==> src/rtl/key_ctrl_pkg.sv <==
// key_ctrl shared definitions
// field/state encodings and counter width helper
package key_ctrl_pkg;

    typedef enum logic [1:0] {
        FIELD_RUN  = 2'd0,
        FIELD_HOUR = 2'd1,
        FIELD_MIN  = 2'd2,
        FIELD_SEC  = 2'd3
    } field_e;

    // bits needed to hold 0..v inclusive
    function automatic int cnt_w(input int v);
        return $clog2(v) + 1;
    endfunction

endpackage

==> src/rtl/key_ctrl_if.sv <==
// key panel bus between the key debouncers/timekeeper and key_ctrl
// master drives presses and raw levels, slave drives strobes
interface key_ctrl_if;
    logic       scan_tick;
    logic       mode_press;
    logic       inc_press;
    logic       dec_press;
    logic       inc_raw;
    logic       dec_raw;
    logic [1:0] field;
    logic       edit_active;
    logic       adj_up;
    logic       adj_down;
    logic       field_blank;

    modport master (
        output mode_press, inc_press, dec_press, inc_raw, dec_raw,
        input  scan_tick, field, edit_active, adj_up, adj_down,
        input  field_blank
    );

    modport slave (
        input  mode_press, inc_press, dec_press, inc_raw, dec_raw,
        output scan_tick, field, edit_active, adj_up, adj_down,
        output field_blank
    );
endinterface

==> src/rtl/key_repeat.sv <==
// hold-to-repeat generator for one key
// fire is combinational on the qualifying tick; the top registers it
module key_repeat
    import key_ctrl_pkg::*;
#(
    parameter int REPEAT_DELAY = 50,
    parameter int REPEAT_RATE  = 10
) (
    input  logic clock,
    input  logic reset,
    input  logic tick,
    input  logic press,
    input  logic raw,
    input  logic other_raw,
    input  logic enable,
    output logic fire
);
    localparam int HW = cnt_w(REPEAT_DELAY);
    localparam int RW = cnt_w(REPEAT_RATE);
    localparam logic [HW-1:0] DLY = HW'(REPEAT_DELAY);

    logic [HW-1:0] hold;
    logic [RW-1:0] rate;
    logic          held;
    logic          at_dly;
    logic          rate_hit;

    assign held     = !raw && enable;
    assign at_dly   = hold == DLY;
    assign rate_hit = rate == RW'(REPEAT_RATE - 1);
    assign fire     = tick && !press && held && other_raw &&
                      ((hold == DLY - HW'(1)) || (at_dly && rate_hit));

    // hold counter saturates at the delay; rate counter paces later repeats
    always_ff @(posedge clock or negedge reset) begin
        if (!reset) begin
            hold <= '0;
            rate <= '0;
        end else if (press) begin
            hold <= '0;
            rate <= '0;
        end else if (tick) begin
            if (!held) begin
                hold <= '0;
                rate <= '0;
            end else if (!at_dly) begin
                hold <= hold + HW'(1);
                rate <= '0;
            end else begin
                rate <= rate_hit ? '0 : rate + RW'(1);
            end
        end
    end
endmodule

==> src/rtl/key_ctrl.sv <==
// key panel controller: scan tick, time-set FSM, adjust strobes,
// idle timeout and field blink
module key_ctrl
    import key_ctrl_pkg::*;
#(
    parameter int TICK_DIV      = 200000,
    parameter int REPEAT_DELAY  = 50,
    parameter int REPEAT_RATE   = 10,
    parameter int TIMEOUT_TICKS = 500,
    parameter int BLINK_TICKS   = 25
) (
    input logic       clock,
    input logic       reset,
    key_ctrl_if.slave kif
);
    localparam int DW = cnt_w(TICK_DIV);
    localparam int TW = cnt_w(TIMEOUT_TICKS);
    localparam int BW = cnt_w(BLINK_TICKS);

    logic [DW-1:0] div;
    logic [TW-1:0] idle;
    logic [BW-1:0] blink;
    field_e        state;
    field_e        state_nx;
    logic          blank;
    logic          up_q;
    logic          dn_q;
    logic          tick;
    logic          set;
    logic          acc_inc;
    logic          acc_dec;
    logic          rep_inc;
    logic          rep_dec;
    logic          adj_ev;
    logic          moved;
    logic          timeout;

    assign tick    = div == DW'(TICK_DIV - 1);
    assign set     = state != FIELD_RUN;
    assign acc_inc = set && kif.inc_press && !kif.dec_press && !kif.mode_press;
    assign acc_dec = set && kif.dec_press && !kif.inc_press && !kif.mode_press;
    assign adj_ev  = acc_inc || acc_dec || rep_inc || rep_dec;
    assign timeout = set && tick && !adj_ev && !kif.mode_press &&
                     (idle == TW'(TIMEOUT_TICKS - 1));
    assign moved   = state_nx != state;

    key_repeat #(
        .REPEAT_DELAY(REPEAT_DELAY),
        .REPEAT_RATE (REPEAT_RATE)
    ) u_rep_inc (
        .clock    (clock),
        .reset    (reset),
        .tick     (tick),
        .press    (kif.inc_press),
        .raw      (kif.inc_raw),
        .other_raw(kif.dec_raw),
        .enable   (set),
        .fire     (rep_inc)
    );

    key_repeat #(
        .REPEAT_DELAY(REPEAT_DELAY),
        .REPEAT_RATE (REPEAT_RATE)
    ) u_rep_dec (
        .clock    (clock),
        .reset    (reset),
        .tick     (tick),
        .press    (kif.dec_press),
        .raw      (kif.dec_raw),
        .other_raw(kif.inc_raw),
        .enable   (set),
        .fire     (rep_dec)
    );

    // scan tick divider, wraps at TICK_DIV-1
    always_ff @(posedge clock or negedge reset) begin
        if (!reset) div <= '0;
        else        div <= tick ? '0 : div + DW'(1);
    end

    // mode press advances; idle timeout falls back to run
    always_comb begin
        state_nx = state;
        unique case (1'b1)
            kif.mode_press: state_nx = field_e'(state + 2'd1);
            timeout:        state_nx = FIELD_RUN;
            default:        ;
        endcase
    end

    // state register
    always_ff @(posedge clock or negedge reset) begin
        if (!reset) state <= FIELD_RUN;
        else        state <= state_nx;
    end

    // idle counter, restarted by any activity
    always_ff @(posedge clock or negedge reset) begin
        if (!reset)                       idle <= '0;
        else if (!set || moved || adj_ev) idle <= '0;
        else if (tick)                    idle <= idle + TW'(1);
    end

    // blink phase, forced visible on entry and on every adjust
    always_ff @(posedge clock or negedge reset) begin
        if (!reset) begin
            blink <= '0;
            blank <= 1'b0;
        end else if (!set || moved || adj_ev) begin
            blink <= '0;
            blank <= 1'b0;
        end else if (tick) begin
            if (blink == BW'(BLINK_TICKS - 1)) begin
                blink <= '0;
                blank <= !blank;
            end else begin
                blink <= blink + BW'(1);
            end
        end
    end

    // registered adjust strobes
    always_ff @(posedge clock or negedge reset) begin
        if (!reset) begin
            up_q <= 1'b0;
            dn_q <= 1'b0;
        end else begin
            up_q <= acc_inc || rep_inc;
            dn_q <= acc_dec || rep_dec;
        end
    end

    assign kif.scan_tick   = tick;
    assign kif.field       = state;
    assign kif.edit_active = set;
    assign kif.adj_up      = up_q;
    assign kif.adj_down    = dn_q;
    assign kif.field_blank = blank;
endmodule

==> src/flat_wrapper.sv <==
// flat-port wrapper written by rule: the top's interface ports become plain ports
module key_ctrl_flat import key_ctrl_pkg::*;
#(
    parameter int TICK_DIV      = 200000,
    parameter int REPEAT_DELAY  = 50,
    parameter int REPEAT_RATE   = 10,
    parameter int TIMEOUT_TICKS = 500,
    parameter int BLINK_TICKS   = 25
)
  (clock, reset, kif_mode_press, kif_inc_press, kif_dec_press, kif_inc_raw, kif_dec_raw, kif_scan_tick, kif_field, kif_edit_active, kif_adj_up, kif_adj_down, kif_field_blank);
  key_ctrl_if kif_i ();
  input logic clock;
  input logic reset;
  input wire logic [$bits(kif_i.mode_press)-1:0] kif_mode_press;
  input wire logic [$bits(kif_i.inc_press)-1:0] kif_inc_press;
  input wire logic [$bits(kif_i.dec_press)-1:0] kif_dec_press;
  input wire logic [$bits(kif_i.inc_raw)-1:0] kif_inc_raw;
  input wire logic [$bits(kif_i.dec_raw)-1:0] kif_dec_raw;
  output wire logic [$bits(kif_i.scan_tick)-1:0] kif_scan_tick;
  output wire logic [$bits(kif_i.field)-1:0] kif_field;
  output wire logic [$bits(kif_i.edit_active)-1:0] kif_edit_active;
  output wire logic [$bits(kif_i.adj_up)-1:0] kif_adj_up;
  output wire logic [$bits(kif_i.adj_down)-1:0] kif_adj_down;
  output wire logic [$bits(kif_i.field_blank)-1:0] kif_field_blank;
  assign kif_i.mode_press = kif_mode_press;
  assign kif_i.inc_press = kif_inc_press;
  assign kif_i.dec_press = kif_dec_press;
  assign kif_i.inc_raw = kif_inc_raw;
  assign kif_i.dec_raw = kif_dec_raw;
  assign kif_scan_tick = kif_i.scan_tick;
  assign kif_field = kif_i.field;
  assign kif_edit_active = kif_i.edit_active;
  assign kif_adj_up = kif_i.adj_up;
  assign kif_adj_down = kif_i.adj_down;
  assign kif_field_blank = kif_i.field_blank;
  key_ctrl #(.TICK_DIV(TICK_DIV), .REPEAT_DELAY(REPEAT_DELAY), .REPEAT_RATE(REPEAT_RATE), .TIMEOUT_TICKS(TIMEOUT_TICKS), .BLINK_TICKS(BLINK_TICKS)) u_core (.clock(clock), .reset(reset), .kif(kif_i));
endmodule
==> config.mk <==
export PLATFORM = asap7
export DESIGN_NAME = key_ctrl_flat
export DESIGN_NICKNAME = d
export VERILOG_FILES = /design/src/rtl/key_ctrl_pkg.sv /design/src/rtl/key_ctrl_if.sv /design/src/rtl/key_repeat.sv /design/src/rtl/key_ctrl.sv /design/src/flat_wrapper.sv
export SDC_FILE = /design/constraint.sdc
export NUM_CORES = 1
export LEC_CHECK = 0
export BUFFER_PORTS_ARGS = -buffer_cell BUFx2_ASAP7_75t_R
export CELL_PAD_IN_SITES_DETAIL_PLACEMENT = 1
export CELL_PAD_IN_SITES_GLOBAL_PLACEMENT = 1
export CORE_AREA = 1 1 11.8 12
export CORNER = TC
export CTS_CLUSTER_SIZE = 16
export DETAILED_ROUTE_END_ITERATION = 16
export DIE_AREA = 0 0 12.8 13
export GPL_TIMING_DRIVEN = 0
export PLACE_DENSITY = 0.85
export SYNTH_ARGS = -nofsm -noshare
export SYNTH_HDL_FRONTEND = slang
export SYNTH_HIERARCHICAL = 1
export SYNTH_MINIMUM_KEEP_SIZE = 0
export SYNTH_SLANG_ARGS = --single-unit
==> constraint.sdc <==
# times in ps, capacitances in fF
create_clock -name clock -period 450 [get_ports clock]
set_input_delay 45 -clock clock [delete_from_list [all_inputs] [get_ports clock]]
set_output_delay 45 -clock clock [all_outputs]
set_load 2 [all_outputs]
==> asap7_excerpts/config.mk <==
# From asap7/config.mk (excerpt)
# A value set with ?= is a default, which the design's own settings replace.
export DONT_USE_CELLS          = *x1p*_ASAP7* *xp*_ASAP7*
export DONT_USE_CELLS          += SDF* ICG*
export IO_PLACER_H             ?= M4
export IO_PLACER_V             ?= M5
export PLACE_DENSITY ?= 0.60
export MIN_ROUTING_LAYER       ?= M2
export MIN_CLK_ROUTING_LAYER   ?= M4
export MAX_ROUTING_LAYER       ?= M7
==> asap7_excerpts/tech.lef <==
# From asap7/lef/asap7_tech_1x_201209.lef (excerpt)
LAYER M2
  TYPE ROUTING ;
  DIRECTION HORIZONTAL ;
  WIDTH 0.018 ;
  PITCH 0.045 0.036 ;
END M2
LAYER M3
  TYPE ROUTING ;
  DIRECTION VERTICAL ;
  PITCH 0.036 ;
  WIDTH 0.018 ;
END M3
LAYER M4
  TYPE ROUTING ;
  DIRECTION HORIZONTAL ;
  PITCH 0.048 ;
  WIDTH 0.024 ;
END M4
LAYER M5
  TYPE ROUTING ;
  DIRECTION VERTICAL ;
  PITCH 0.048 ;
  WIDTH 0.024 ;
END M5
LAYER M6
  TYPE ROUTING ;
  DIRECTION HORIZONTAL ;
  PITCH 0.064 ;
  WIDTH 0.032 ;
END M6
LAYER M7
  TYPE ROUTING ;
  DIRECTION VERTICAL ;
  PITCH 0.064 ;
  WIDTH 0.032 ;
  TYPE ROUTING ;
  DIRECTION VERTICAL ;
END M7
# From asap7/lef/asap7sc7p5t_28_R_1x_220121a.lef (excerpt)
SITE asap7sc7p5t
  CLASS CORE ;
  SIZE 0.054 BY 0.270 ;
END asap7sc7p5t
==> asap7_excerpts/setRC.tcl <==
# From asap7/setRC.tcl (excerpt)
# kohm/um and fF/um, for estimates until the routed wires are extracted.
set_layer_rc -layer M2 -resistance 4.62311E-02 -capacitance 1.84542E-01
set_layer_rc -layer M3 -resistance 3.63251E-02 -capacitance 1.53955E-01
set_layer_rc -layer M4 -resistance 2.03083E-02 -capacitance 1.89434E-01
set_layer_rc -layer M5 -resistance 1.93005E-02 -capacitance 1.71593E-01
set_layer_rc -layer M6 -resistance 1.18619E-02 -capacitance 1.76146E-01
set_layer_rc -layer M7 -resistance 1.25311E-02 -capacitance 1.47030E-01
set_wire_rc -signal -resistance 3.23151E-02 -capacitance 1.73323E-01
set_wire_rc -clock -resistance 5.13971E-02 -capacitance 1.44549E-01
==> asap7_excerpts/cells.lib <==
/* An excerpt, not the whole library; the values are those that the flow read. Cells: for some kinds
   of gate, the type with the most instances after synthesis of the first run. Some cells of the
   worst setup path after layout of the first run are included. Some of that path's arcs have their
   delay table, in full. Of an arc's conditions, only those that set its delay on the path are kept.
   Units and nominal conditions, the same in each file, are given once. Everything else is left out.
   */
/* asap7/lib/NLDM/asap7sc7p5t_INVBUF_RVT_TT_nldm_220122.lib.gz */
library (asap7sc7p5t_INVBUF_RVT_TT_nldm_211120) {
  delay_model : table_lookup;
  capacitive_load_unit (1,ff);
  leakage_power_unit : "1pW";
  time_unit : "1ps";
  voltage_unit : "1V";
  nom_temperature : 25;
  nom_voltage : 0.7;
  operating_conditions (PVT_0P7V_25C) {
    process : 1;
    temperature : 25;
    voltage : 0.7;
  }
  lu_table_template (delay_template_7x7_x1) {
    variable_1 : input_net_transition;
    variable_2 : total_output_net_capacitance;
  }
  cell (BUFx6f_ASAP7_75t_R) {
    area : 0.1458;
    pin (Y) {
      direction : output;
      function : "A";
      max_capacitance : 184.32;
      timing () {
        related_pin : "A";
        timing_sense : positive_unate;
        timing_type : combinational;
        cell_rise (delay_template_7x7_x1) {
          index_1 ("5, 10, 20, 40, 80, 160, 320");
          index_2 ("2.88, 5.76, 11.52, 23.04, 46.08, 92.16, 184.32");
          values ( \
            "14.6889, 17.1104, 21.3629, 29.3102, 44.8283, 75.684, 137.297", \
            "16.4199, 18.8364, 23.095, 31.0416, 46.5694, 77.4367, 139.047", \
            "19.7255, 22.1322, 26.3731, 34.3126, 49.7557, 80.5637, 142.182", \
            "24.7103, 27.1907, 31.4782, 39.4574, 54.9336, 85.8037, 147.427", \
            "31.5073, 34.1041, 38.4662, 46.4557, 61.9693, 92.7839, 154.335", \
            "40.4254, 43.3018, 47.886, 55.9021, 71.342, 102.21, 164.215", \
            "51.7087, 55.0676, 60.1395, 68.4044, 83.7605, 114.497, 176.085" \
          );
        }
      }
    }
    pin (A) {
      direction : input;
      capacitance : 1.20287;
    }
  }
  cell (INVx1_ASAP7_75t_R) {
    area : 0.04374;
    leakage_power () {
      value : 51.1588;
    }
    pin (Y) {
      direction : output;
      function : "!A";
      max_capacitance : 46.08;
    }
    pin (A) {
      direction : input;
      capacitance : 0.619928;
    }
  }
}
/* asap7/lib/NLDM/asap7sc7p5t_OA_RVT_TT_nldm_211120.lib.gz */
library (asap7sc7p5t_OA_RVT_TT_nldm_211120) {
  lu_table_template (delay_template_7x7_x1) {
    variable_1 : input_net_transition;
    variable_2 : total_output_net_capacitance;
  }
  cell (OA21x2_ASAP7_75t_R) {
    area : 0.10206;
    pin (Y) {
      direction : output;
      function : "(A1 * B) + (A2 * B)";
      max_capacitance : 92.16;
      timing () {
        related_pin : "B";
        timing_sense : positive_unate;
        timing_type : combinational;
        when : "(A1 * !A2)";
        cell_rise (delay_template_7x7_x1) {
          index_1 ("5, 10, 20, 40, 80, 160, 320");
          index_2 ("1.44, 2.88, 5.76, 11.52, 23.04, 46.08, 92.16");
          values ( \
            "21.7928, 25.4705, 31.8497, 43.6419, 66.6094, 112.272, 203.448", \
            "22.9436, 26.6196, 33.0126, 44.8115, 67.7867, 113.45, 204.626", \
            "25.2324, 28.9025, 35.2839, 47.0827, 70.0692, 115.737, 206.917", \
            "29.2952, 33.0099, 39.4472, 51.2875, 74.2873, 119.955, 211.137", \
            "35.3927, 39.2085, 45.718, 57.6294, 80.7269, 126.425, 217.599", \
            "43.9124, 47.909, 54.5765, 66.5786, 89.7647, 135.739, 226.766", \
            "55.1543, 59.5648, 66.5564, 78.8002, 101.9, 147.681, 239.123" \
          );
        }
      }
    }
    pin (A1) {
      direction : input;
      capacitance : 0.554684;
    }
    pin (A2) {
      direction : input;
      capacitance : 0.584891;
    }
    pin (B) {
      direction : input;
      capacitance : 0.572654;
    }
  }
}
/* asap7/lib/NLDM/asap7sc7p5t_SEQ_RVT_TT_nldm_220123.lib */
library (asap7sc7p5t_SEQ_RVT_TT_nldm_220123) {
  cell (DFFASRHQNx1_ASAP7_75t_R) {
    area : 0.37908;
    leakage_power () {
      value : 288.555;
    }
    pin (QN) {
      direction : output;
      function : "IQN";
      max_capacitance : 46.08;
    }
    pin (CLK) {
      direction : input;
      capacitance : 0.462899;
    }
    pin (D) {
      direction : input;
      capacitance : 0.561679;
    }
    pin (RESETN) {
      direction : input;
      capacitance : 0.73979;
    }
    pin (SETN) {
      direction : input;
      capacitance : 1.07945;
    }
    ff (IQN,IQNN) {
      clear : "!SETN";
      clocked_on : "CLK";
      next_state : "!D";
      preset : "!RESETN";
    }
  }
}
/* asap7/lib/NLDM/asap7sc7p5t_SIMPLE_RVT_TT_nldm_211120.lib.gz */
library (asap7sc7p5t_SIMPLE_RVT_TT_nldm_211120) {
  lu_table_template (delay_template_7x7_x1) {
    variable_1 : input_net_transition;
    variable_2 : total_output_net_capacitance;
  }
  cell (AND2x2_ASAP7_75t_R) {
    area : 0.08748;
    leakage_power () {
      value : 149.786;
    }
    pin (Y) {
      direction : output;
      function : "(A * B)";
      max_capacitance : 92.16;
    }
    pin (A) {
      direction : input;
      capacitance : 0.483326;
    }
    pin (B) {
      direction : input;
      capacitance : 0.526322;
    }
  }
  cell (OR4x1_ASAP7_75t_R) {
    area : 0.10206;
    pin (Y) {
      direction : output;
      function : "(A) + (B) + (C) + (D)";
      max_capacitance : 46.08;
      timing () {
        related_pin : "B";
        timing_sense : positive_unate;
        timing_type : combinational;
        cell_fall (delay_template_7x7_x1) {
          index_1 ("5, 10, 20, 40, 80, 160, 320");
          index_2 ("0.72, 1.44, 2.88, 5.76, 11.52, 23.04, 46.08");
          values ( \
            "34.338, 38.4063, 45.0185, 56.0514, 75.7499, 113.464, 188.187", \
            "35.3552, 39.434, 46.0291, 57.0658, 76.7878, 114.492, 189.221", \
            "37.5363, 41.6042, 48.1986, 59.2439, 78.9521, 116.69, 191.4", \
            "42.1769, 46.2311, 52.866, 63.899, 83.5631, 121.275, 196.013", \
            "49.3899, 53.6617, 60.4896, 71.8317, 91.7006, 129.451, 204.191", \
            "60.6361, 65.0833, 72.185, 83.6649, 103.801, 142.077, 216.887", \
            "78.3083, 83.2131, 90.7215, 102.581, 122.955, 161.18, 236.412" \
          );
        }
      }
    }
    pin (A) {
      direction : input;
      capacitance : 0.596175;
    }
    pin (B) {
      direction : input;
      capacitance : 0.551855;
    }
    pin (C) {
      direction : input;
      capacitance : 0.547777;
    }
    pin (D) {
      direction : input;
      capacitance : 0.567232;
    }
  }
}
# Cells and area after synthesis of the first run, for the excerpt's cell types
synth_cell_usage:
  columns: ["lib_cell", "n", "total_area_um2"]
  rows:
  - ["DFFASRHQNx1", 64, 24.261]
  - ["INVx1", 33, 1.443]
  - ["AND2x2", 29, 2.537]
  - ["OA21x2", 12, 1.225]
  - ["OR4x1", 10, 1.021]
  - ["BUFx6f", 2, 0.292]
  - ["other types (22)", 194, 21.054]
  - ["all cells", 344, 51.832]

# Cell delays on the worst setup path of the routed design of the first run
# Extracted parasitics: loads include the wires, and delays are computed at the effective capacitance, not at the whole load.
layout_launch:
  path_type: "register to register"
  launch_clk_at_ps: 60.8
layout_path_arcs:
  columns: ["lib_cell", "arc", "edge_in_out", "wire_delay_in_ps", "input_transition_ps", "fanout", "load_cap_fF", "cell_delay_ps", "out_arrival_ps"]
  rows:
  - ["DFFASRHQNx1", "CLK -> QN", "rise -> fall", 0.0, 20.7, 4, 3.55, 75.5, 136.3]
  - ["OR4x1", "B -> Y", "fall -> fall", 0.1, 43.4, 2, 2.01, 49.4, 185.8]
  - ["OR2x2", "B -> Y", "fall -> fall", 0.2, 24.0, 4, 2.78, 31.5, 217.5]
  - ["OR3x2", "A -> Y", "fall -> fall", 0.5, 16.3, 4, 4.10, 42.1, 260.0]
  - ["INVx3", "A -> Y", "fall -> rise", 0.4, 24.7, 4, 3.62, 14.6, 275.1]
  - ["AND4x1", "A -> Y", "rise -> rise", 0.8, 17.7, 1, 0.80, 30.0, 305.9]
  - ["OA21x2", "B -> Y", "rise -> rise", 0.1, 15.6, 2, 1.88, 25.3, 331.2]
  - ["NOR2x1", "A -> Y", "rise -> fall", 0.2, 14.2, 2, 1.93, 15.9, 347.4]
  - ["AND5x1", "A -> Y", "fall -> fall", 0.4, 19.4, 1, 1.36, 25.8, 373.6]
  - ["NAND3x1", "C -> Y", "fall -> rise", 0.2, 13.6, 3, 2.17, 23.3, 397.0]
  - ["OA21x2", "A2 -> Y", "rise -> rise", 0.4, 31.7, 4, 4.36, 35.0, 432.4]
  - ["BUFx6f", "A -> Y", "rise -> rise", 0.6, 25.5, 10, 7.58, 24.4, 457.5]
  - ["AND3x1", "A -> Y", "rise -> rise", 0.9, 16.5, 1, 0.70, 24.9, 483.2]
layout_path_end:
  arrival_time_ps: 483.3
  required_ps: 494.5
  path_slack_ps: 11.2

==> results of run 1 <==
[stage by stage]
| step | hold WS, ps | instances | util | area (um^2) | TNS (ps) |
|---|---|---|---|---|---|
| final | 23.7 | 529 | 0.528 | 61.2 | 0 |
| after global routing | 19.9 | 529 | 0.528 | 61.2 | 0 |
| after CTS | 21.4 | 523 | 0.522 | 60.6 | 0 |
| after detailed placement | 62.4 | 498 | 0.499 | 57.9 | -674 |
| after global placement | 62.4 | 498 | 0.499 | 57.9 | -554 |
| after floorplan | 23.8 | 405 | - | 54.6 | -47.2 |
[registers in the layout, indices dropped and copies added, names as in the netlist]
signal and cells:
u_core/kif.field 2, u_core/div 19, u_core/u_rep_inc/hold 7, u_core/u_rep_dec/hold 7, u_core/blink 6, u_core/kif.adj_down 1
u_core/idle 10, u_core/u_rep_inc/rate 5, u_core/u_rep_dec/rate 5, u_core/kif.adj_up 1, u_core/kif.field_blank 1
[kinds of logic after synthesis]
logic type	count (synthesis)	share of synthesized area
and+or+nand+nor	162	0.304
DFF	64	0.468
AOI/OAI and AO/OA	51	0.106
buffers and inverters	37	0.0363
xor gates and xnor gates	27	0.0835
other	3	0.00253
[how the worst min path moves through the flow]
stage | start | end | slack, ps | cells after the start
6_report | kif_mode_press | u_core/kif.field[0]$_DFF_PN0_ | 24 | 3
5_1_grt | kif_mode_press | u_core/kif.field[0]$_DFF_PN0_ | 20 | 3
4_1_cts | kif_mode_press | u_core/kif.field[0]$_DFF_PN0_ | 21 | 3
3_5_place_dp | u_core/div[0]$_DFF_PN0_ | u_core/div[0]$_DFF_PN0_ | 62 | 0
3_3_place_gp | u_core/div[0]$_DFF_PN0_ | u_core/div[0]$_DFF_PN0_ | 62 | 0
2_1_floorplan | reset | u_core/blink[0]$_DFFE_PN0P_ | 24 | 0
[worst reg2reg max path: stages, from the launching register on]
cell and delay [ps]:
DFFASRHQNx1 76, OR4x1 49, OR2x2 32, OR3x2 43, INVx3 15, AND4x1 31
OA21x2 25, NOR2x1 16, AND5x1 26, NAND3x1 23, OA21x2 35, BUFx6f 25
AND3x1 26
[routing by layer]
layer / up-vias / GRT usage / wire length, um
M7: - / 0 / 0
M6: 0 / 0 / 0
M2: 2038 / 0.153 / 364
M4: 19 / 0.0136 / 51
M5: 0 / 0.0264 / 19
M3: 155 / 0.168 / 545
M1: 1336 / - / -
[timing repair]
action / 4_1_cts / 5_1_grt
hold endpoints to repair: 0 / 0
endpoints found under the setup margin: 19 / 10
setup buffers: 9 / 6
pin swaps: 1 / 2
resized for setup: 0 / 1
[area by class of cell]
cell class | instances | share of cell area
tie | 64 | 0.0457
clock buffer | 15 | 0.0310
multi-input combinational | 240 | 0.418
sequential | 64 | 0.396
tap | 80 | 0.0381
timing repair buffer | 28 | 0.0379
clock inverter | 1 | 0.00119
buffer | 4 | 0.00833
inverter | 33 | 0.0240
[synthesized netlist by cell type (all sizes together)]
master / instances / area share
OR4: 10 / 0.020
OR5: 9 / 0.020
XOR2: 20 / 0.062
AND5: 6 / 0.014
OR2: 14 / 0.024
OR3: 20 / 0.034
AO21: 14 / 0.024
DFFASRHQN: 64 / 0.47
AOI211: 2 / 0.0068
OA21: 12 / 0.024
NOR2: 14 / 0.026
TIEHI: 3 / 0.0025
OAI21: 14 / 0.032
NAND3: 5 / 0.015
INV: 33 / 0.028
XNOR2: 7 / 0.022
AND3: 25 / 0.042
AO32: 2 / 0.0045
BUF: 4 / 0.0084
NOR3: 3 / 0.0093
AOI21: 1 / 0.0023
NAND2: 13 / 0.022
OA211: 6 / 0.014
AND2: 31 / 0.055
AND4: 12 / 0.024
[power by group through the flow]
stage	Combinational, W	Sequential [W]	Clock (W)
4_1_cts	0.0000344	0.000101	0.000138
2_1_floorplan	0.0000241	0.000104	0
3_5_place_dp	0.0000342	0.000104	0
5_1_grt	0.0000374	0.000101	0.000145
3_3_place_gp	0.0000337	0.000104	0
6_report	0.0000354	0.000101	0.000138
[cells in the final DEF, fill, tap and decap left out]
cell type    Yosys  final
AND2x2          29     29
AND2x4           2      2
AND3x1          25     25
AND4x1          12     12
AND5x1           6      6
AO21x1          14     14
AO32x1           2      2
AOI211x1         2      2
AOI21x1          1      1
BUFx10           0      1
BUFx2            2     15
BUFx3            0     14
BUFx4            0      9
BUFx6f           2      4
BUFx8            0      4
DFFASRHQNx1     64     64
INVx1           33     32
INVx3            0      2
NAND2x1         13     13
NAND3x1          5      5
NOR2x1          12     12
NOR2x2           2      2
NOR3x1           3      3
OA211x2          6      6
OA21x2          12     12
OAI21x1         14     14
OR2x2           14     14
OR3x1           20     19
OR3x2            0      1
OR4x1           10     10
OR5x1            9      9
TIEHIx1          3     64
XNOR2x2          7      7
XOR2x2          20     20
==> results.md, run 1 <==
- Worst reg2reg path startpoint: u_core/div[10]$_DFF_PN0_
- Worst r2r path cells: 12
- Cell mode on critical path: OA21x2
- Clk pwr share: 0.502
- Combinational fraction of design power: 0.129
- Antenna cells: 0
- Crit path time final: 439 ps
- Max stage delay on crit path: 76 ps
- Port bufs: 13
- Worst Path Required: 495 ps
- Slowest-stage cell, CP: DFFASRHQNx1
- Core footprint: 116 um^2
- Sequential Power Share: 0.369
- Via Count: 3,548
- Slew headroom: 0.101
- Maximum VDD drop: 0.00182 V
- Critical path depth: 12
- Pre-antenna DRT Iters: 4
- Power per cell area: 4480 mW/mm^2
- Worst skew pair latency: 63 ps
- CP Capture Type: flip-flop
- Switching share of power: 0.311
- Clock sink total: 64
- Leakage power: 46.5 nW
- Post-placement setup slack: -52.2 ps
- Area of the multi-input gates: 25.6 um^2
- GR Overflow Total: 0
- Sequential fraction of the synthesis area: 0.468
- Net Sw Power: 0.0000853 W
- First-pass GRT wire length: 1600 um
- Vias per cell: 6.71
- Max Cap Viol: 0
- Int Power: 0.000189 W
- Area growth, synth to finish: 18.1%
- GPL Wtd Cong: 0.526
- Pins Over Slew Limit: 0
- Final Hold Fails: 0
- Hold_buf cts: 0
- CTS tree: done
- Fill cells: 785
- Ys Warns: 35
- Achievable Freq: 2280 MHz
- Root cell of the clock tree: BUFx4
- Syn Area/Cell: 0.151 um^2
- CP max FO: 10
- Final WL: 981 um
- Register area: 24.3 um^2
- Top delay family on crit path: simple AND/OR/NAND/NOR gates
- Tightest Hold Check Type: input pin to flip-flop
- Die span in y: 13 um
- Critical Path Source Type: flip-flop
- Share of cells above drive strength 1: 0.316
- Maximum number of pins on one net before global-route repair: 65
- Initial DRC Count: 49
- CP endpoint: u_core/kif.field_blank$_DFFE_PN0P_
- Synth Cell Area: 51.8 um^2
- Yosys reg bits: 64
- Flop-to-flop setup slack: 11 ps
- Fin nets: 451
- Die area: 166 um^2
- CTS max path bufs: 2
- # DRC: 0
- RSZ-0062 raised after global routing: false
- Power after layout: 0.000274 W
- Worst setup margin: 11.2 ps
- Worst path bufs/invs: 2
- Post-synthesis cell type count: 28
- Crit. Startpoint: u_core/div[10]$_DFF_PN0_
- Crit path cell chain: OR4x1, OR2x2, OR3x2, INVx3, AND4x1, OA21x2, NOR2x1, AND5x1, NAND3x1, OA21x2, BUFx6f, AND3x1
- Std cell rows: 40
- Clock Skews: 5.28 ps
- RR Endpoint: u_core/kif.field_blank$_DFFE_PN0P_
- Worst EP arrival: 483 ps
- # IOs: 14
- H-tree depth: 3
- Num CTS Buffers: 9
- Status: complete, no violations
- Starting Density: 0.447
- Cells after Synth: 344
- Die width: 12.8 um
- CP Class: flip-flop to flip-flop
- Clock transition at path regs: 21 ps
- Worst-margin pin slew: 288 ps
- Vias in the first global route: 3,430
- HPWL Detailed: 672 um
- Avg WL per Cell: 1.85 um
- Routed Antenna Nets: 0
- Setup-failing EPs final: 0
- Fin crit share: 0.975
- Gr usage total: 0.0746
No activity file was read; power rests on OpenSTA's default activity.
==> run 2, diff against run 1 <==
--- a/config.mk
+++ b/config.mk
@@ -10,6 +10,7 @@
 export CELL_PAD_IN_SITES_GLOBAL_PLACEMENT = 1
 export CORE_AREA = 1 1 11.8 12
 export CORNER = TC
+export CTS_BUF_LIST = BUFx8_ASAP7_75t_R BUFx16f_ASAP7_75t_R
 export CTS_CLUSTER_SIZE = 16
 export DETAILED_ROUTE_END_ITERATION = 16
 export DIE_AREA = 0 0 12.8 13
==> run 2 against run 1 <==
Compared with the run above: via count is 1.3% lower; core utilization up 0.57 points; sequential power about the same; register-to-register slack gained 2 ps; highest routed layer unchanged; combinational power about the same; cell area increased by 1.1%; critical endpoint unchanged; critical path type unchanged; worst setup slack gained 2.1 ps; clock-buffer cell count fell by 2.
==> results.md, run 2 (synthesis results as in run 1) <==
- Max Cap Viol: 0
- CTS max path bufs: 2
- Std cell rows: 40
- Avg WL per Cell: 1.85 um
- First-pass GRT wire length: 1610 um
- Slew headroom: 0.0930
- HPWL Detailed: 672 um
- Root cell of the clock tree: BUFx8
- Setup-failing EPs final: 0
- Fill cells: 776
- Vias in the first global route: 3,428
- Pre-antenna DRT Iters: 3
- CP Capture Type: flip-flop
- Worst-margin pin slew: 290 ps
- Worst Path Required: 485 ps
- # DRC: 0
- Routed Antenna Nets: 0
- Vias per cell: 6.59
- CP max FO: 10
- Crit path time final: 437 ps
- Achievable Freq: 2290 MHz
- Share of cells above drive strength 1: 0.317
- Gr usage total: 0.0754
- Cell Area, Placed: 57.9 um^2
- Clock Skews: 3.16 ps
- Die width: 12.8 um
- Power per cell area: 4820 mW/mm^2
- Maximum number of pins on one net before global-route repair: 65
- Via Count: 3,501
- Worst path bufs/invs: 2
- CP Class: flip-flop to flip-flop
- Max reg flops: 19
- Top reg by flops: u_core/div
- Clock transition at path regs: 15 ps
- Critical Path Source Type: flip-flop
- Power after layout: 0.000298 W
- Fin nets: 453
- Worst skew pair latency: 53 ps
- Final WL: 985 um
- Placed Cells incl. Taps: 498
- Core footprint: 116 um^2
- Area growth, synth to finish: 19.4%
- GR Overflow Total: 0
- Top delay family on crit path: simple AND/OR/NAND/NOR gates
- Tightest Hold Check Type: input pin to flip-flop
- Crit path cell chain: OR5x1, OR2x2, OR3x2, INVx3, AND4x1, OA21x2, NOR2x1, AND5x1, NAND3x1, OA21x2, BUFx6f, AND3x1
- Leakage power: 47.7 nW
- Pins Over Slew Limit: 0
- Status: complete, no violations
- Port bufs: 13
- Largest regs: u_core/div x19, u_core/idle x10
- Core Util, Final: 0.533
- CTS tree: done
- Max stage delay on crit path: 63 ps
- Slowest-stage cell, CP: DFFASRHQNx1
- Clock sink total: 64
- Worst EP arrival: 472 ps
- Starting Density: 0.447
- RSZ-0062 raised after global routing: false
- Highest-count cells in the layout ignoring fill and taps: DFFASRHQNx1 (64), TIEHIx1 (64), INVx1 (33), AND2x2 (29), AND3x1 (25)
- Fin cells: 531
- Hold_buf cts: 0
- Cell mode on critical path: OA21x2
- Antenna cells: 0
- Num CTS Buffers: 9
- H-tree depth: 3
- Design area: 61.9 um^2
- Initial DRC Count: 35
- # IOs: 14
- Maximum VDD drop: 0.00210 V
- Fin crit share: 0.970
- Die span in y: 13 um
- GPL Wtd Cong: 0.526
- Die area: 166 um^2
- Final Hold Fails: 0
## run 2: timing repair
item	in CTS	in global routing
pin swaps	2	1
resized for setup	0	1
endpoints found under the hold margin	0	0
endpoints found under the setup margin	19	10
setup buffers	8	9
## run 2: worst paths after layout
kind	start	end	depth (start not counted)	slack, ps
worst max register to register	u_core/div[4]$_DFF_PN0_	u_core/kif.field_blank$_DFFE_PN0P_	12	13
max in group asynchronous	reset	u_core/idle[5]$_DFFE_PN0P_	1	342
worst min register to register	u_core/div[0]$_DFF_PN0_	u_core/div[0]$_DFF_PN0_	1	71
worst min-delay path	kif_mode_press	u_core/kif.field[0]$_DFF_PN0_	3	35
min in group asynchronous	reset	u_core/u_rep_inc/rate[4]$_DFFE_PN0P_	1	52
worst max-delay path	u_core/div[4]$_DFF_PN0_	u_core/kif.field_blank$_DFFE_PN0P_	12	13
## run 2: layout make-up
cell class | instances | area, um^2 | share of cell area
multi-input cells | 240 | 25.6 | 0.413
inverters | 33 | 1.47 | 0.0238
flip-flops and latches | 64 | 24.3 | 0.392
tie cells | 64 | 2.80 | 0.0452
clock buffers | 13 | 2.27 | 0.0367
plain buffers | 4 | 0.510 | 0.00824
well taps | 80 | 2.33 | 0.0377
clock inverters | 3 | 0.175 | 0.00283
repair buffers | 30 | 2.49 | 0.0403
## run 2: metal layers
metal	global-route usage	wire, um	up-vias
M1	-	-	1340
M2	0.153	373	2040
M3	0.169	549	102
M4	0.0201	44	19
M5	0.0233	18	0
M6	0	0	0
M7	0	0	-
## run 2: worst min-delay path: stages
cell    delay, ps
BUFx2          17
AND2x2         20
AO21x1         18
## run 2: where the power goes
group	leakage (nW)	switching [W]	internal, W
Clock	3.26	0.0000622	0.0000989
Sequential	9.31	0.00000250	0.0000994
Combinational	35.1	0.0000227	0.0000126
## run 2: through the flow
stage | hold slack (ps) | setup slack [ps] | setup TNS [ps]
detailed placement | 62.4 | -52.2 | -674
CTS | 32.9 | 2.77 | 0
global route | 32.5 | 2.65 | 0
floorplan | 23.8 | -9.14 | -47.2
global placement | 62.4 | -45.3 | -554
finish | 34.6 | 13.3 | 0
==> run 3, diff against run 2 <==
--- a/config.mk
+++ b/config.mk
@@ -7,13 +7,13 @@
 export LEC_CHECK = 0
 export BUFFER_PORTS_ARGS = -buffer_cell BUFx2_ASAP7_75t_R
 export CELL_PAD_IN_SITES_DETAIL_PLACEMENT = 1
-export CELL_PAD_IN_SITES_GLOBAL_PLACEMENT = 1
-export CORE_AREA = 1 1 11.8 12
+export CELL_PAD_IN_SITES_GLOBAL_PLACEMENT = 2
+export CORE_AREA = 1 1 12.7 12.9
 export CORNER = TC
 export CTS_BUF_LIST = BUFx8_ASAP7_75t_R BUFx16f_ASAP7_75t_R
 export CTS_CLUSTER_SIZE = 16
 export DETAILED_ROUTE_END_ITERATION = 16
-export DIE_AREA = 0 0 12.8 13
+export DIE_AREA = 0 0 13.7 13.9
 export GPL_TIMING_DRIVEN = 0
 export PLACE_DENSITY = 0.85
 export SYNTH_ARGS = -nofsm -noshare
==> run 3 against run 2 <==
Compared with the run above: sequential share of layout area up 0.48 points; highest routed layer unchanged; via count down 0.74%; clock skew down 0.50 ps; fmax down 0.31%.
==> results.md, run 3 (synthesis results as in run 1) <==
- Power per cell area: 4460 mW/mm^2
- Critical Path Source Type: flip-flop
- Avg WL per Cell: 1.79 um
- Worst path bufs/invs: 2
- Max reg flops: 19
- Share of cells above drive strength 1: 0.303
- Cell Area, Placed: 58.1 um^2
- Hold-critical path endpoint: u_core/kif.field[0]$_DFF_PN0_
- Gr usage total: 0.0649
- Routed Antenna Nets: 0
- Highest-count cells in the layout ignoring fill and taps: DFFASRHQNx1 (64), TIEHIx1 (64), INVx1 (35), AND2x2 (29), AND3x1 (25)
- Std cell rows: 43
- Antenna cells: 0
- Max stage delay on crit path: 61 ps
- Fin cells: 531
- Clk pwr share: 0.497
- Worst Hold Depth: 3
- Net Sw Power: 0.0000837 W
- Clock transition at path regs: 14 ps
- Clock Skews: 2.66 ps
- Sequential Power Share: 0.374
- Worst EP arrival: 472 ps
- Int Power: 0.000189 W
- Starting Density: 0.383
- First-pass GRT wire length: 1610 um
- Crit path cell chain: OR5x1, OR2x2, OR3x2, INVx3, AND4x1, OA21x2, NOR2x1, AND5x1, NAND3x1, OA21x2, BUFx3, OA211x2
- Wl on M2: 391 um
- HP Start: kif_mode_press
- Switching share of power: 0.307
- Largest regs: u_core/div x19, u_core/idle x10
- WL M4: 38 um
- Via Count: 3,475
- Port bufs: 13
- Placed Cells incl. Taps: 504
- Highest metal used: M5
- Final Hold Fails: 0
- Top reg by flops: u_core/div
- GR Overflow Total: 0
- Setup_tns: 0 ps
- H-tree depth: 3
- Worst-margin pin slew: 292 ps
- Core footprint: 135 um^2
- Vias per cell: 6.54
- Worst Path Required: 484 ps
- Flop-to-flop setup slack: 12 ps
- Final WL: 948 um
- Clock sink total: 64
- CTS tree: done
- Crit path time final: 438 ps
- Vias in the first global route: 3,419
- CTS max path bufs: 2
- Setup-failing EPs final: 0
- Num CTS Buffers: 9
- Fin nets: 449
- # IOs: 14
- Combinational fraction of design power: 0.129
- Top delay family on crit path: simple AND/OR/NAND/NOR gates
- Worst r2r path cells: 12
- GPL Wtd Cong: 0.523
- Worst reg2reg path startpoint: u_core/div[4]$_DFF_PN0_
- CP Capture Type: flip-flop
- DR WL M3: 496 um
- Achievable Freq: 2280 MHz
- CP max FO: 6
- Tightest Hold Check Type: input pin to flip-flop
- Slew headroom: 0.0889
- CP Class: flip-flop to flip-flop
- RR Endpoint: u_core/idle[6]$_DFFE_PN0P_
- Die area: 190 um^2
- # DRC: 0
- Slowest-stage cell, CP: DFFASRHQNx1
- Die width: 13.7 um
- Fin crit share: 0.973
- Root cell of the clock tree: BUFx8
- Max Cap Viol: 0
- Status: complete, no violations
- Initial DRC Count: 75
- Cell mode on critical path: OA21x2
- Leakage power: 45.9 nW
- Design area: 61.1 um^2
- Die span in y: 13.9 um
- Maximum number of pins on one net before global-route repair: 65
- HPWL Detailed: 664 um
- Maximum VDD drop: 0.00141 V
- Pre-antenna DRT Iters: 3
- Area growth, synth to finish: 18.0%
- Pins Over Slew Limit: 0
- Worst skew pair latency: 52 ps
==> run 3: repair_timing <==
action,CTS,global route
hold endpoints to repair,0,0
hold buffers,0,0
gates resized for setup,0,1
pin swaps,2,2
setup buffers,10,3
setup endpoints to repair,19,10
==> run 3: cell type report <==
| class | instances | area, um^2 |
|---|---|---|
| sequential | 64 | 24.3 |
| tap | 86 | 2.51 |
| timing repair buffer | 26 | 2.08 |
| inverter | 33 | 1.47 |
| clock buffer | 10 | 1.75 |
| buffer | 4 | 0.510 |
| tie | 64 | 2.80 |
| clock inverter | 4 | 0.190 |
| fill | 854 | 74.3 |
| multi-input combinational | 240 | 25.6 |
==> run 3: stage by stage <==
stage	setup slack [ps]	util	hold WS (ps)	power, W
2_1_floorplan	-9.14	-	23.8	0.000128
3_3_place_gp	-48.5	0.429	61.8	0.000138
3_5_place_dp	-49.1	0.429	63.8	0.000138
4_1_cts	0.344	0.450	31.4	0.000274
5_1_grt	-1.32	0.452	32.0	0.000284
6_report	11.9	0.452	33.2	0.000273
==> run 3: per-layer routing <==
layer | GRT usage | vias up
M2 | 0.143 | 2028
M7 | 0 | -
M6 | 0 | 0
M4 | 0.0164 | 19
M3 | 0.133 | 98
M1 | - | 1330
M5 | 0.0241 | 0
==> run 3: worst max path at each step <==
stage / cells past startpoint / slack, ps / from / to
global placement: 12 / -49 / u_core/div[1]$_DFF_PN0_ / u_core/kif.field_blank$_DFFE_PN0P_
finish: 12 / 12 / u_core/div[4]$_DFF_PN0_ / u_core/idle[6]$_DFFE_PN0P_
global route: 12 / -1 / u_core/div[4]$_DFF_PN0_ / u_core/idle[5]$_DFFE_PN0P_
detailed placement: 12 / -49 / u_core/div[1]$_DFF_PN0_ / u_core/kif.field_blank$_DFFE_PN0P_
floorplan: 12 / -9 / u_core/div[1]$_DFF_PN0_ / u_core/kif.field_blank$_DFFE_PN0P_
CTS: 12 / 0.3 / u_core/div[3]$_DFF_PN0_ / u_core/kif.field_blank$_DFFE_PN0P_
==> run 3: power groups by stage <==
stage           logic, W  clock network, W  registers [W]
6_report       0.0000352          0.000135       0.000102
5_1_grt        0.0000376          0.000144       0.000102
4_1_cts        0.0000344          0.000138       0.000102
3_5_place_dp   0.0000343                 0       0.000104
3_3_place_gp   0.0000339                 0       0.000104
2_1_floorplan  0.0000241                 0       0.000104
==> run 3: worst reg2reg max path: stages, from the launching register on <==
cell and delay (ps):
DFFASRHQNx1 61, OR5x1 55, OR2x2 36, OR3x2 46
INVx3 16, AND4x1 31, OA21x2 25, NOR2x1 16
AND5x1 26, NAND3x1 23, OA21x2 34, BUFx3 24
OA211x2 28
